File: src/rtl/prbs_pkg.sv
// Shared definitions for the parallel PRBS generator and checker blocks.
// Holds the default polynomial, the control FSM encoding and the word-step function.
package prbs_pkg;

    localparam int PRBS_POLY2_DEF = 3;
    localparam int PRBS_POLY1_DEF = 1;

    // Widest word/LFSR the step function supports; index widths follow from it.
    localparam int PRBS_MAX_W  = 32;
    localparam int PRBS_IDX_W  = $clog2(PRBS_MAX_W);
    localparam int PRBS_SIDX_W = $clog2(2 * PRBS_MAX_W);

    typedef enum logic [1:0] {
        ST_IDLE,
        ST_LOAD,
        ST_RUN
    } prbs_state_e;

    // Builds s = {lfsr, w} and fills w from its oldest bit down to its newest,
    // so bits produced earlier in the same word feed the later ones.
    function automatic logic [PRBS_MAX_W-1:0] prbs_next_word(
        input logic [PRBS_MAX_W-1:0] lfsr,
        input int                    nbits,
        input int                    poly2,
        input int                    poly1
    );
        logic [2*PRBS_MAX_W-1:0] s;
        s = '0;
        for (int j = 0; j < PRBS_MAX_W; j++) begin
            if (j < poly2) begin
                s[PRBS_SIDX_W'(j + nbits)] = lfsr[PRBS_IDX_W'(j)];
            end
        end
        for (int i = PRBS_MAX_W - 1; i >= 0; i--) begin
            if (i < nbits) begin
                s[PRBS_SIDX_W'(i)] = s[PRBS_SIDX_W'(i + poly2)] ^ s[PRBS_SIDX_W'(i + poly2 - poly1)];
            end
        end
        return s[PRBS_MAX_W-1:0];
    endfunction

endpackage

File: src/rtl/prbsgen_lfsr_step.sv
// Purely combinational PRBS word step: current LFSR state in, next word and next state out.
// The next state is simply the newest POLY2 bits of the word just produced.
module prbsgen_lfsr_step
    import prbs_pkg::*;
#(
    parameter int NBITS = 4,
    parameter int POLY2 = PRBS_POLY2_DEF,
    parameter int POLY1 = PRBS_POLY1_DEF
) (
    input  logic [POLY2-1:0] lfsr_i,
    output logic [NBITS-1:0] word_o,
    output logic [POLY2-1:0] lfsr_next_o
);

    always_comb begin
        word_o = NBITS'(prbs_next_word(PRBS_MAX_W'(lfsr_i), NBITS, POLY2, POLY1));
    end

    assign lfsr_next_o = word_o[POLY2-1:0];

endmodule

File: src/rtl/prbsgen_parallel_fab.sv
// Parallel PRBS generator for the fabric link test: seeds, runs and emits NBITS bits per clock,
// with single-word bit-0 error injection and a saturating generated-word counter.
module prbsgen_parallel_fab
    import prbs_pkg::*;
#(
    parameter int NBITS = 4,
    parameter int POLY2 = PRBS_POLY2_DEF,
    parameter int POLY1 = PRBS_POLY1_DEF,
    parameter int CNT_W = 32
) (
    input  logic             clk_i,
    input  logic             resetn_i,
    input  logic             prbs_en_i,
    input  logic [POLY2-1:0] seed_i,
    input  logic             err_inj_i,
    output logic [NBITS-1:0] data_out_o,
    output logic             data_valid_o,
    output logic             inj_done_o,
    output logic [CNT_W-1:0] word_cnt_o
);

    prbs_state_e      state_q, state_d;
    logic [POLY2-1:0] lfsr_q, lfsr_d;
    logic [NBITS-1:0] data_out_q, data_out_d;
    logic             data_valid_q, data_valid_d;
    logic             inj_done_q, inj_done_d;
    logic             inj_pend_q, inj_pend_d;
    logic [CNT_W-1:0] word_cnt_q, word_cnt_d;

    logic [NBITS-1:0] step_word;
    logic [POLY2-1:0] step_lfsr_next;

    prbsgen_lfsr_step #(
        .NBITS(NBITS),
        .POLY2(POLY2),
        .POLY1(POLY1)
    ) u_lfsr_step (
        .lfsr_i      (lfsr_q),
        .word_o      (step_word),
        .lfsr_next_o (step_lfsr_next)
    );

    always_comb begin
        // NOTE: every output of this block gets a default first, so no path can infer a latch.
        state_d      = state_q;
        lfsr_d       = lfsr_q;
        data_out_d   = data_out_q;
        data_valid_d = 1'b0;
        inj_done_d   = 1'b0;
        inj_pend_d   = inj_pend_q | err_inj_i;
        word_cnt_d   = word_cnt_q;

        unique case (state_q)
            ST_IDLE: begin
                if (prbs_en_i) begin
                    state_d    = ST_LOAD;
                    // An all-zero seed would lock the LFSR, so it is replaced by all-ones.
                    lfsr_d     = (seed_i == '0) ? '1 : seed_i;
                    word_cnt_d = '0;
                end
            end
            ST_LOAD: begin
                state_d = prbs_en_i ? ST_RUN : ST_IDLE;
            end
            ST_RUN: begin
                if (prbs_en_i) begin
                    // The flip corrupts the output only; the LFSR keeps the clean word.
                    data_out_d   = step_word ^ NBITS'(inj_pend_q);
                    data_valid_d = 1'b1;
                    inj_done_d   = inj_pend_q;
                    if (inj_pend_q) begin
                        inj_pend_d = err_inj_i;
                    end
                    lfsr_d     = step_lfsr_next;
                    word_cnt_d = (word_cnt_q == '1) ? word_cnt_q : word_cnt_q + CNT_W'(1);
                end else begin
                    state_d = ST_IDLE;
                end
            end
            default: begin
                state_d = ST_IDLE;
            end
        endcase
    end

    // NOTE: every flop here is a plain register with a defined reset value; there is no memory array.
    always_ff @(posedge clk_i or negedge resetn_i) begin
        if (!resetn_i) begin
            state_q      <= ST_IDLE;
            lfsr_q       <= '1;
            data_out_q   <= '0;
            data_valid_q <= 1'b0;
            inj_done_q   <= 1'b0;
            inj_pend_q   <= 1'b0;
            word_cnt_q   <= '0;
        end else begin
            // NOTE: non-blocking assignments so all flops update together from pre-edge values.
            state_q      <= state_d;
            lfsr_q       <= lfsr_d;
            data_out_q   <= data_out_d;
            data_valid_q <= data_valid_d;
            inj_done_q   <= inj_done_d;
            inj_pend_q   <= inj_pend_d;
            word_cnt_q   <= word_cnt_d;
        end
    end

    assign data_out_o   = data_out_q;
    assign data_valid_o = data_valid_q;
    assign inj_done_o   = inj_done_q;
    assign word_cnt_o   = word_cnt_q;

endmodule

File: config.mk
export PLATFORM = ihp-sg13g2
export DESIGN_NAME = prbsgen_parallel_fab
export DESIGN_NICKNAME = d
export VERILOG_FILES = /design/src/rtl/prbs_pkg.sv /design/src/rtl/prbsgen_lfsr_step.sv /design/src/rtl/prbsgen_parallel_fab.sv
export SDC_FILE = /design/constraint.sdc
export NUM_CORES = 1
export LEC_CHECK = 0
export BUFFER_PORTS_ARGS = -buffer_cell sg13g2_buf_2
export CORE_UTILIZATION = 52
export DETAILED_ROUTE_END_ITERATION = 7
export PLACE_DENSITY = 0.76
export SLEW_MARGIN = 10
export SYNTH_ARGS = -nofsm -noshare
export SYNTH_HDL_FRONTEND = slang
export SYNTH_SLANG_ARGS = --single-unit
File: constraint.sdc
create_clock -name clk_i -period 1.4 [get_ports clk_i]
set_input_delay 0.14 -clock clk_i [delete_from_list [all_inputs] [get_ports clk_i]]
set_output_delay 0.14 -clock clk_i [all_outputs]
set_load 0.02 [all_outputs]
== Word level (Yosys, flattened, before mapping) ==
Index checks and enable logic that the tools add are counted.
Storage, ports and cells
  register bits after elaboration: 44
  bits of input ports: 7
  output and inout port bits: 38
  word-level logic and storage cells: 47
Cells by class
  add/subtract/negate cells: 1
  equality and inequality tests: 7
  mux-type cells: 19
  bitwise gates (word level): 6
  reductions and logical operators: 7
Operators with widths (count)
  32-bit 2-to-1 mux: 3
  32-bit case mux with 2 select lines: 1
  32-bit by 1-bit adder with 32-bit output (second input constant): 1
  32-bit equality test (second input constant): 1
  3-bit 2-to-1 mux: 3
  2-bit inequality test (second input constant): 4
  1-bit 2-to-1 mux: 7
  2-bit 2-to-1 mux: 3
  2-bit case mux with 3 select lines: 1
  3-bit case mux with 2 select lines: 1
  2-bit AND reduction: 2
  4-bit AND reduction: 1
  1-bit XOR: 4
  4-bit by 1-bit XOR with 4-bit output: 1
  3-bit logical NOT: 1
  3-bit AND reduction: 1
  2-bit by 1-bit equality test with 1-bit output (second input constant): 1
  2-bit equality test (second input constant): 1
  2-bit logical NOT: 1
  2-bit nonzero test: 1
  1-bit OR: 1

== Logic depth before layout (Yosys ltp) ==
Gate-level depths: netlist of the first run.
  depth after elaboration: 4
  mapped depth: 8

== Modules after synthesis ==
Synthesis of the first run repeated with hierarchy kept, for this count alone.
Second synthesis, totals
  cells, all modules: 296
  area, all modules: 4550.1 um^2
Modules (own cells, without submodules)
  prbsgen_parallel_fab: instances 1, cells an instance 289, area each 4470.2 um^2
  prbsgen_lfsr_step: instances 1, cells an instance 7, area each 79.8 um^2

== Least setup slack after synthesis of the first run ==
OpenSTA, ideal clock, no wires.
  path kind: reg2reg
  from: reg word_cnt_q[6] (netlist: word_cnt_o[6])
  to: reg word_cnt_q[0] (netlist: word_cnt_o[0])
  data arrival time: 1270 ps
  data required time: 1282 ps
  path slack: 12 ps
  stages on the path, launching flop included: 8
  buffers on the path: 2
  clock period less this slack: 1388 ps
  path through: dfrbpq_1 > nand4_1 > nor4_2 > nand3_1 > buf_4 > nand2_2 > buf_8 > a21o_1
On the way
  cells in the longest elaborated chain, start to end: 3
RTL lines
  from (decl): line prbsgen_parallel_fab.sv:28  | logic [CNT_W-1:0] word_cnt_q, word_cnt_d;
  from (signal assigned): line prbsgen_parallel_fab.sv:104  | word_cnt_q <= word_cnt_d;
  32-bit equality test: line prbsgen_parallel_fab.sv:75  | word_cnt_d = (word_cnt_q == '1) ? word_cnt_q : word_cnt_q + CNT_W'(1);
  2-bit inequality test (no line)
  4-bit AND reduction (no line)
Every way passes these cells.
A chain may end at the register's enable or synchronous reset.

== Worst setup path after layout of the first run ==
  from: reg word_cnt_q[21] (netlist: word_cnt_o[21])
  to: reg word_cnt_q[30] (netlist: word_cnt_o[30])
On the way
  cells in the longest elaborated chain, start to end: 4
RTL lines
  32-bit by 1-bit adder with 32-bit output: line prbsgen_parallel_fab.sv:75
  32-bit 2-to-1 mux: line prbsgen_parallel_fab.sv:75
  32-bit 2-to-1 mux: line prbsgen_parallel_fab.sv:66  | if (prbs_en_i) begin
  32-bit case mux with 2 select lines: line prbsgen_parallel_fab.sv:53  | unique case (state_q)
Several ways; a longest one is shown, not always the timed one. The select of a mux whose other input is x is not followed.

==> flow_summary.json, run 1 <==
{
  "outcome": "complete, no violations",
  "rows": 24,
  "cp_data_arrival_time_ps": 1470,
  "synthFlopType": "dfrbpq_1",
  "clock_skew_ps": 6.069,
  "num-fill-cells": 440,
  "die_h_um": 130.0,
  "initial_core_util_pct": 54.65,
  "hold_viol_final": 0,
  "relSlewSlack_pct": 89.94,
  "cts_sinks": 44,
  "synth-simple-area-share_pct": 29.80,
  "drc_errors": 0,
  "dieArea_mm2": 0.01689,
  "r2r_end": "word_cnt_o[30]$_DFFE_PN0P_",
  "grt_first_pass_wirelength_um": 15570,
  "power_density_mw_per_mm2": 530.6,
  "ctsLongestPathBuffers": 2,
  "cts_tree": "done",
  "ys_seq_area_share_pct": 45.98,
  "cellInternalPower_mw": 2.325,
  "synth_cell_type_count": 30,
  "crit_type": "reg2reg",
  "syn_area_mm2": 0.004688,
  "synthMuxAreaShare_pct": 3.483,
  "maxSlewViolCount": 0,
  "critPathCapture": "word_cnt_o[30]$_DFFE_PN0P_",
  "final_core_util_pct": 65.67,
  "clkPwrFrac_pct": 18.0,
  "synth_area_leaders": "dfrbpq_1 46%, nand4_1 4.6%, a21o_1 4.3%",
  "place_hpwl_um": 7562,
  "design_area_mm2": 0.005634,
  "ir_drop_uv": 6620,
  "ctsHoldBuffers": 0,
  "vias_per_cell": 6.257,
  "routedWlPerCell_um": 23.90,
  "drv_fanout": 0,
  "antenna_found_initial": 0,
  "cp-startpoint": "word_cnt_o[21]$_DFFE_PN0P_",
  "clkTransAtPathRegs_ps": 50,
  "hold_class": "in2reg",
  "sw_frac_of_total_pct": 22.22,
  "combPwrFrac_pct": 16.4,
  "synth_nets": 312,
  "fin_cells": 412,
  "reg2reg_slack_ps": 60,
  "die_w_um": 130.0,
  "core_area_mm2": 0.008578,
  "seqPwrFrac_pct": 65.7,
  "crit_path_max_fanout": 6,
  "min_from": "prbs_en_i",
  "portBuffers": 44,
  "place_area_mm2": 0.005360,
  "cts_buffers": 9,
  "routed_wirelength_um": 9847,
  "synth.largest_area_cell": "dfrbpq_1",
  "groute.usage.overall_pct": 8.023,
  "synth_xor_area_share_pct": 1.548,
  "grt_pass1_vias": 2528,
  "timing.max_cap.violations": 0,
  "h-tree-depth": 3,
  "clk_latency_ps": 240,
  "syn_inst": 305,
  "clock-root-buffer": "buf_4",
  "yosysMostFrequentCell": "dfrbpq_1",
  "final_nets": 417,
  "r2r_cells": 6,
  "dpl.cell_count": 390,
  "grt_max_degree": 9,
  "synth_seq_cells": 44,
  "netlist_top_cells_count": "44 x dfrbpq_1, 27 x nor2_1, 22 x o21ai_1",
  "synth.avg_cell_area_um2": 15.37,
  "p_switching_uw": 664.1,
  "hold_slack_ps": 63.68,
  "synth-compound-area-share_pct": 13.77,
  "tap_cells": 0,
  "diodes": 0,
  "netlist.area_leader.share_pct": 45.98,
  "num_io_pins": 45,
  "worstSetupEndpointType": "register",
  "leakage_nw": 211.4,
  "firstDrtPassIters": 4,
  "grt-ovfl-total": 0,
  "worst_pin_slew_ps": 252.3,
  "drive_above_1_share_pct": 17.72,
  "fmax_ghz": 0.7438,
  "gp_congestion": 0.5118,
  "fin_crit_sh_pct": 96.03,
  "drtIter0Drc": 134,
  "setup_violations": 0,
  "syn2layout_area_growth_pct": 20.16,
  "total_power_mw": 2.989,
  "period_needed_ps": 1344,
  "reg2reg_from": "word_cnt_o[21]$_DFFE_PN0P_",
  "startpoint_type": "register",
  "synth_comb_area_leader": "simple AND/OR/NAND/NOR gates",
  "worstPathRequired_ps": 1520,
  "route.vias.total": 2578,
  "ys.warnings.count": 1,
  "antenna_left": 0
}
critical path, cell delays in order (launching register included):
cell,delay [ps]
dfrbpq_1,220
nand4_1,210
nor4_2,190
buf_2,160
nand4_1,190
mux2_1,160
a21o_1,100
worst min path at each step:
stage / slack, ps / cells after the start / end
floorplan: 220 / 2 / state_q[1]$_DFFE_PN0P_
global placement: 270 / 2 / data_out_o[0]$_DFFE_PN0P_
detailed placement: 280 / 2 / data_out_o[3]$_DFFE_PN0P_
CTS: 50 / 2 / inj_pend_q$_DFF_PN0_
global route: 40 / 2 / inj_pend_q$_DFF_PN0_
finish: 60 / 3 / state_q[1]$_DFFE_PN0P_
kinds of logic after synthesis:
logic type	Yosys count
compound gates	63
xor+xnor	5
buf+inv	33
flops	44
mux	9
simple gates	151
timing repair:
item                       in CTS  in global routing
gates resized for setup         0                  8
setup buffers                   0                  9
setup endpoints to repair       0                 28
state kept, by name, indices dropped and copies added (netlist names):
register      count
lfsr_q            3
data_valid_o      1
word_cnt_o       32
inj_pend_q        1
data_out_o        4
inj_done_o        1
state_q           2
final cells by class:
class                      count  area, µm²  share of cell area (%)
clock buffer                   9      130.6                   2.319
clock inverter                 4      21.77                  0.3865
inverter                      18      97.98                   1.739
multi-input combinational    228       2306                   40.93
sequential                    44       2157                   38.29
timing repair buffer         109      919.9                   16.33
power groups by stage:
| stage | combinational [mW] | sequential [mW] | clock (mW) |
|---|---|---|---|
| floorplan | 0.204 | 2.05 | 0 |
| global placement | 0.480 | 1.98 | 0 |
| detailed placement | 0.490 | 1.98 | 0 |
| global route | 0.539 | 1.97 | 0.596 |
| CTS | 0.490 | 1.96 | 0.547 |
| finish | 0.489 | 1.96 | 0.537 |
stage by stage:
step | setup TNS [ps] | setup slack, ps
finish | 0 | 55.55
global placement | 0 | 48.88
CTS | 0 | 13.28
global route | -144.9 | -32.17
detailed placement | 0 | 43.37
floorplan | 0 | 12.39
cells in the final DEF, fill, tap and decap left out, types with 9 or more instances in the layout:
master    count
nor3_1       16
and2_1       16
buf_2        50
nand4_1      20
dfrbpq_1     43
nand3_1      21
a21oi_1      16
a22oi_1       9
o21ai_1      22
nor2_1       27
buf_1        55
nand2_1      20
a21o_1       16
buf_4        12
mux2_1        9
inv_1        22
per-layer routing:
metal / up-vias / routed length, µm / track usage, %
Metal1: 1333 / - / -
Metal2: 1171 / 4941 / 19.88
Metal3: 72 / 4441 / 12.83
Metal4: 2 / 457 / 0.3029
Metal5: - / 7 / 0
No activity file was read; power rests on OpenSTA's default activity.
==> run 2: changes to the inputs <==
Settings changed: REMOVE_ABC_BUFFERS set to 1.
==> run 2 against run 1 <==
Setup slack better by 30 ps. Critical endpoint is now word_cnt_o[19]$_DFFE_PN0P_. Non-clock buffer count unchanged. Sequential cell count unchanged. Combinational power down 3%. Clock skew down 0.55 ps. Utilization down 0.21 points. Critical path type unchanged. Largest cell class unchanged. Total power down 0.37%. Final cell count unchanged.
==> flow_summary.json, run 2 (synthesis gave the netlist of run 1 again) <==
{
  "setup_violations": 0,
  "drc_errors": 0,
  "cp_data_arrival_time_ps": 1430,
  "vias_per_cell": 6.124,
  "clk_latency_ps": 230,
  "final_cell_mix": "54 x buf_2, 53 x buf_1, 40 x dfrbpq_1",
  "post-place-ws_ps": 8.409,
  "cp-startpoint": "word_cnt_o[0]$_DFFE_PN0P_",
  "die_h_um": 130.0,
  "die_w_um": 130.0,
  "clock_skew_ps": 5.515,
  "fin_crit_sh_pct": 93.89,
  "crit_type": "reg2reg",
  "gp_congestion": 0.4842,
  "initial_core_util_pct": 54.65,
  "r2r_end": "word_cnt_o[19]$_DFFE_PN0P_",
  "hold_class": "in2reg",
  "grt_first_pass_wirelength_um": 16110,
  "syn2layout_area_growth_pct": 19.78,
  "rows": 24,
  "h-tree-depth": 3,
  "final_core_util_pct": 65.46,
  "total_power_mw": 2.978,
  "startpoint_type": "register",
  "worst_pin_slew_ps": 230.7,
  "dieArea_mm2": 0.01689,
  "outcome": "complete, no violations",
  "cts_sinks": 44,
  "grt_pass1_vias": 2503,
  "groute.usage.overall_pct": 8.218,
  "ctsLongestPathBuffers": 2,
  "ctsHoldBuffers": 0,
  "leakage_nw": 209.8,
  "portBuffers": 44,
  "clock-root-buffer": "buf_4",
  "num_io_pins": 45,
  "firstDrtPassIters": 4,
  "crit_path_max_fanout": 7,
  "postLayoutSetupSlackWorst_ps": 85.50,
  "routedWlPerCell_um": 24.26,
  "layout.cells.most_common": "buf_2",
  "place_hpwl_um": 7588,
  "r2r_cells": 7,
  "drv_fanout": 0,
  "largest_reg_flops": 32,
  "clkTransAtPathRegs_ps": 50,
  "cts_tree": "done",
  "diodes": 0,
  "drtIter0Drc": 166,
  "final_nets": 417,
  "reg2reg_slack_ps": 90,
  "grt_max_degree": 9,
  "drive_above_1_share_pct": 18.69,
  "antenna_left": 0,
  "relSlewSlack_pct": 90.80,
  "final.setup.tns_ps": 0,
  "maxSlewViolCount": 0,
  "timing.max_cap.violations": 0,
  "fmax_ghz": 0.7607,
  "reg2reg_from": "word_cnt_o[0]$_DFFE_PN0P_",
  "hold_viol_final": 0,
  "period_needed_ps": 1314,
  "tap_cells": 0,
  "multi_input_area_mm2": 0.002290,
  "worstPathRequired_ps": 1520,
  "ir_drop_uv": 11240,
  "grt-ovfl-total": 0,
  "routed_wirelength_um": 9994,
  "antenna_found_initial": 0,
  "core_area_mm2": 0.008578,
  "critPathCapture": "word_cnt_o[19]$_DFFE_PN0P_",
  "route.vias.total": 2523,
  "worstSetupEndpointType": "register",
  "cts_buffers": 9,
  "num-fill-cells": 460,
  "hold_slack_ps": 57.60,
  "power_density_mw_per_mm2": 530.3,
  "seq_area_mm2": 0.002163
}
## run 2: cell count changes in the layout (fill, tap and decap cells not counted), moves of 2 or more
cell | previous run | this run
dfrbpq_2 | 1 | 4
nor4_2 | 3 | 1
buf_2 | 50 | 54
buf_1 | 55 | 53
dfrbpq_1 | 43 | 40
nor4_1 | 2 | 4
buf_4 | 12 | 10
## run 2: critical path, cell delays in order (launching register included)
cell	delay, ps
dfrbpq_1	190
buf_1	150
and3_1	180
nand2_1	130
buf_1	120
nor3_1	140
mux2_1	190
a21o_1	110
## run 2: worst min-delay path by stage
stage	startpoint	to	slack, ps	cells after the start
3_3_place_gp	data_out_o[2]$_DFFE_PN0P_	data_out_o[2]$_DFFE_PN0P_	270	2
6_report	prbs_en_i	state_q[1]$_DFFE_PN0P_	60	3
4_1_cts	prbs_en_i	state_q[1]$_DFFE_PN0P_	50	3
2_1_floorplan	prbs_en_i	state_q[1]$_DFFE_PN0P_	220	2
5_1_grt	prbs_en_i	state_q[1]$_DFFE_PN0P_	30	3
3_5_place_dp	data_out_o[3]$_DFFE_PN0P_	data_out_o[3]$_DFFE_PN0P_	270	2
## run 2: stage by stage
step,area [µm²],std cells
2_1_floorplan,4532,290
3_3_place_gp,5367,390
3_5_place_dp,5367,390
4_1_cts,5521,403
5_1_grt,5616,412
6_report,5616,412
## run 2: cell type report
cell class,instances,area share [%]
Timing Repair Buffer,109,16.25
Clock inverter,4,0.3877
Multi-Input combinational cell,228,40.78
Clock buffer,9,2.326
Sequential cell,44,38.51
Inverter,18,1.745
## run 2: layer usage
metal   global-route usage (%)  up-vias  wire length [µm]
Metal1                       -     1330                 -
Metal2                   22.91     1126              5582
Metal3                   11.48       67              4034
Metal4                       0        0               378
Metal5                       0        -                 0
## run 2: timing repair
action	4_1_cts	5_1_grt
pin swaps	0	5
setup endpoints to repair	1	25
setup buffers	0	9
gates resized for setup	1	10
## run 2: where the power goes
part           switching (mW)  internal (mW)
sequential             0.0775           1.89
combinational           0.293          0.182
clock                   0.286          0.245
total                   0.657           2.32
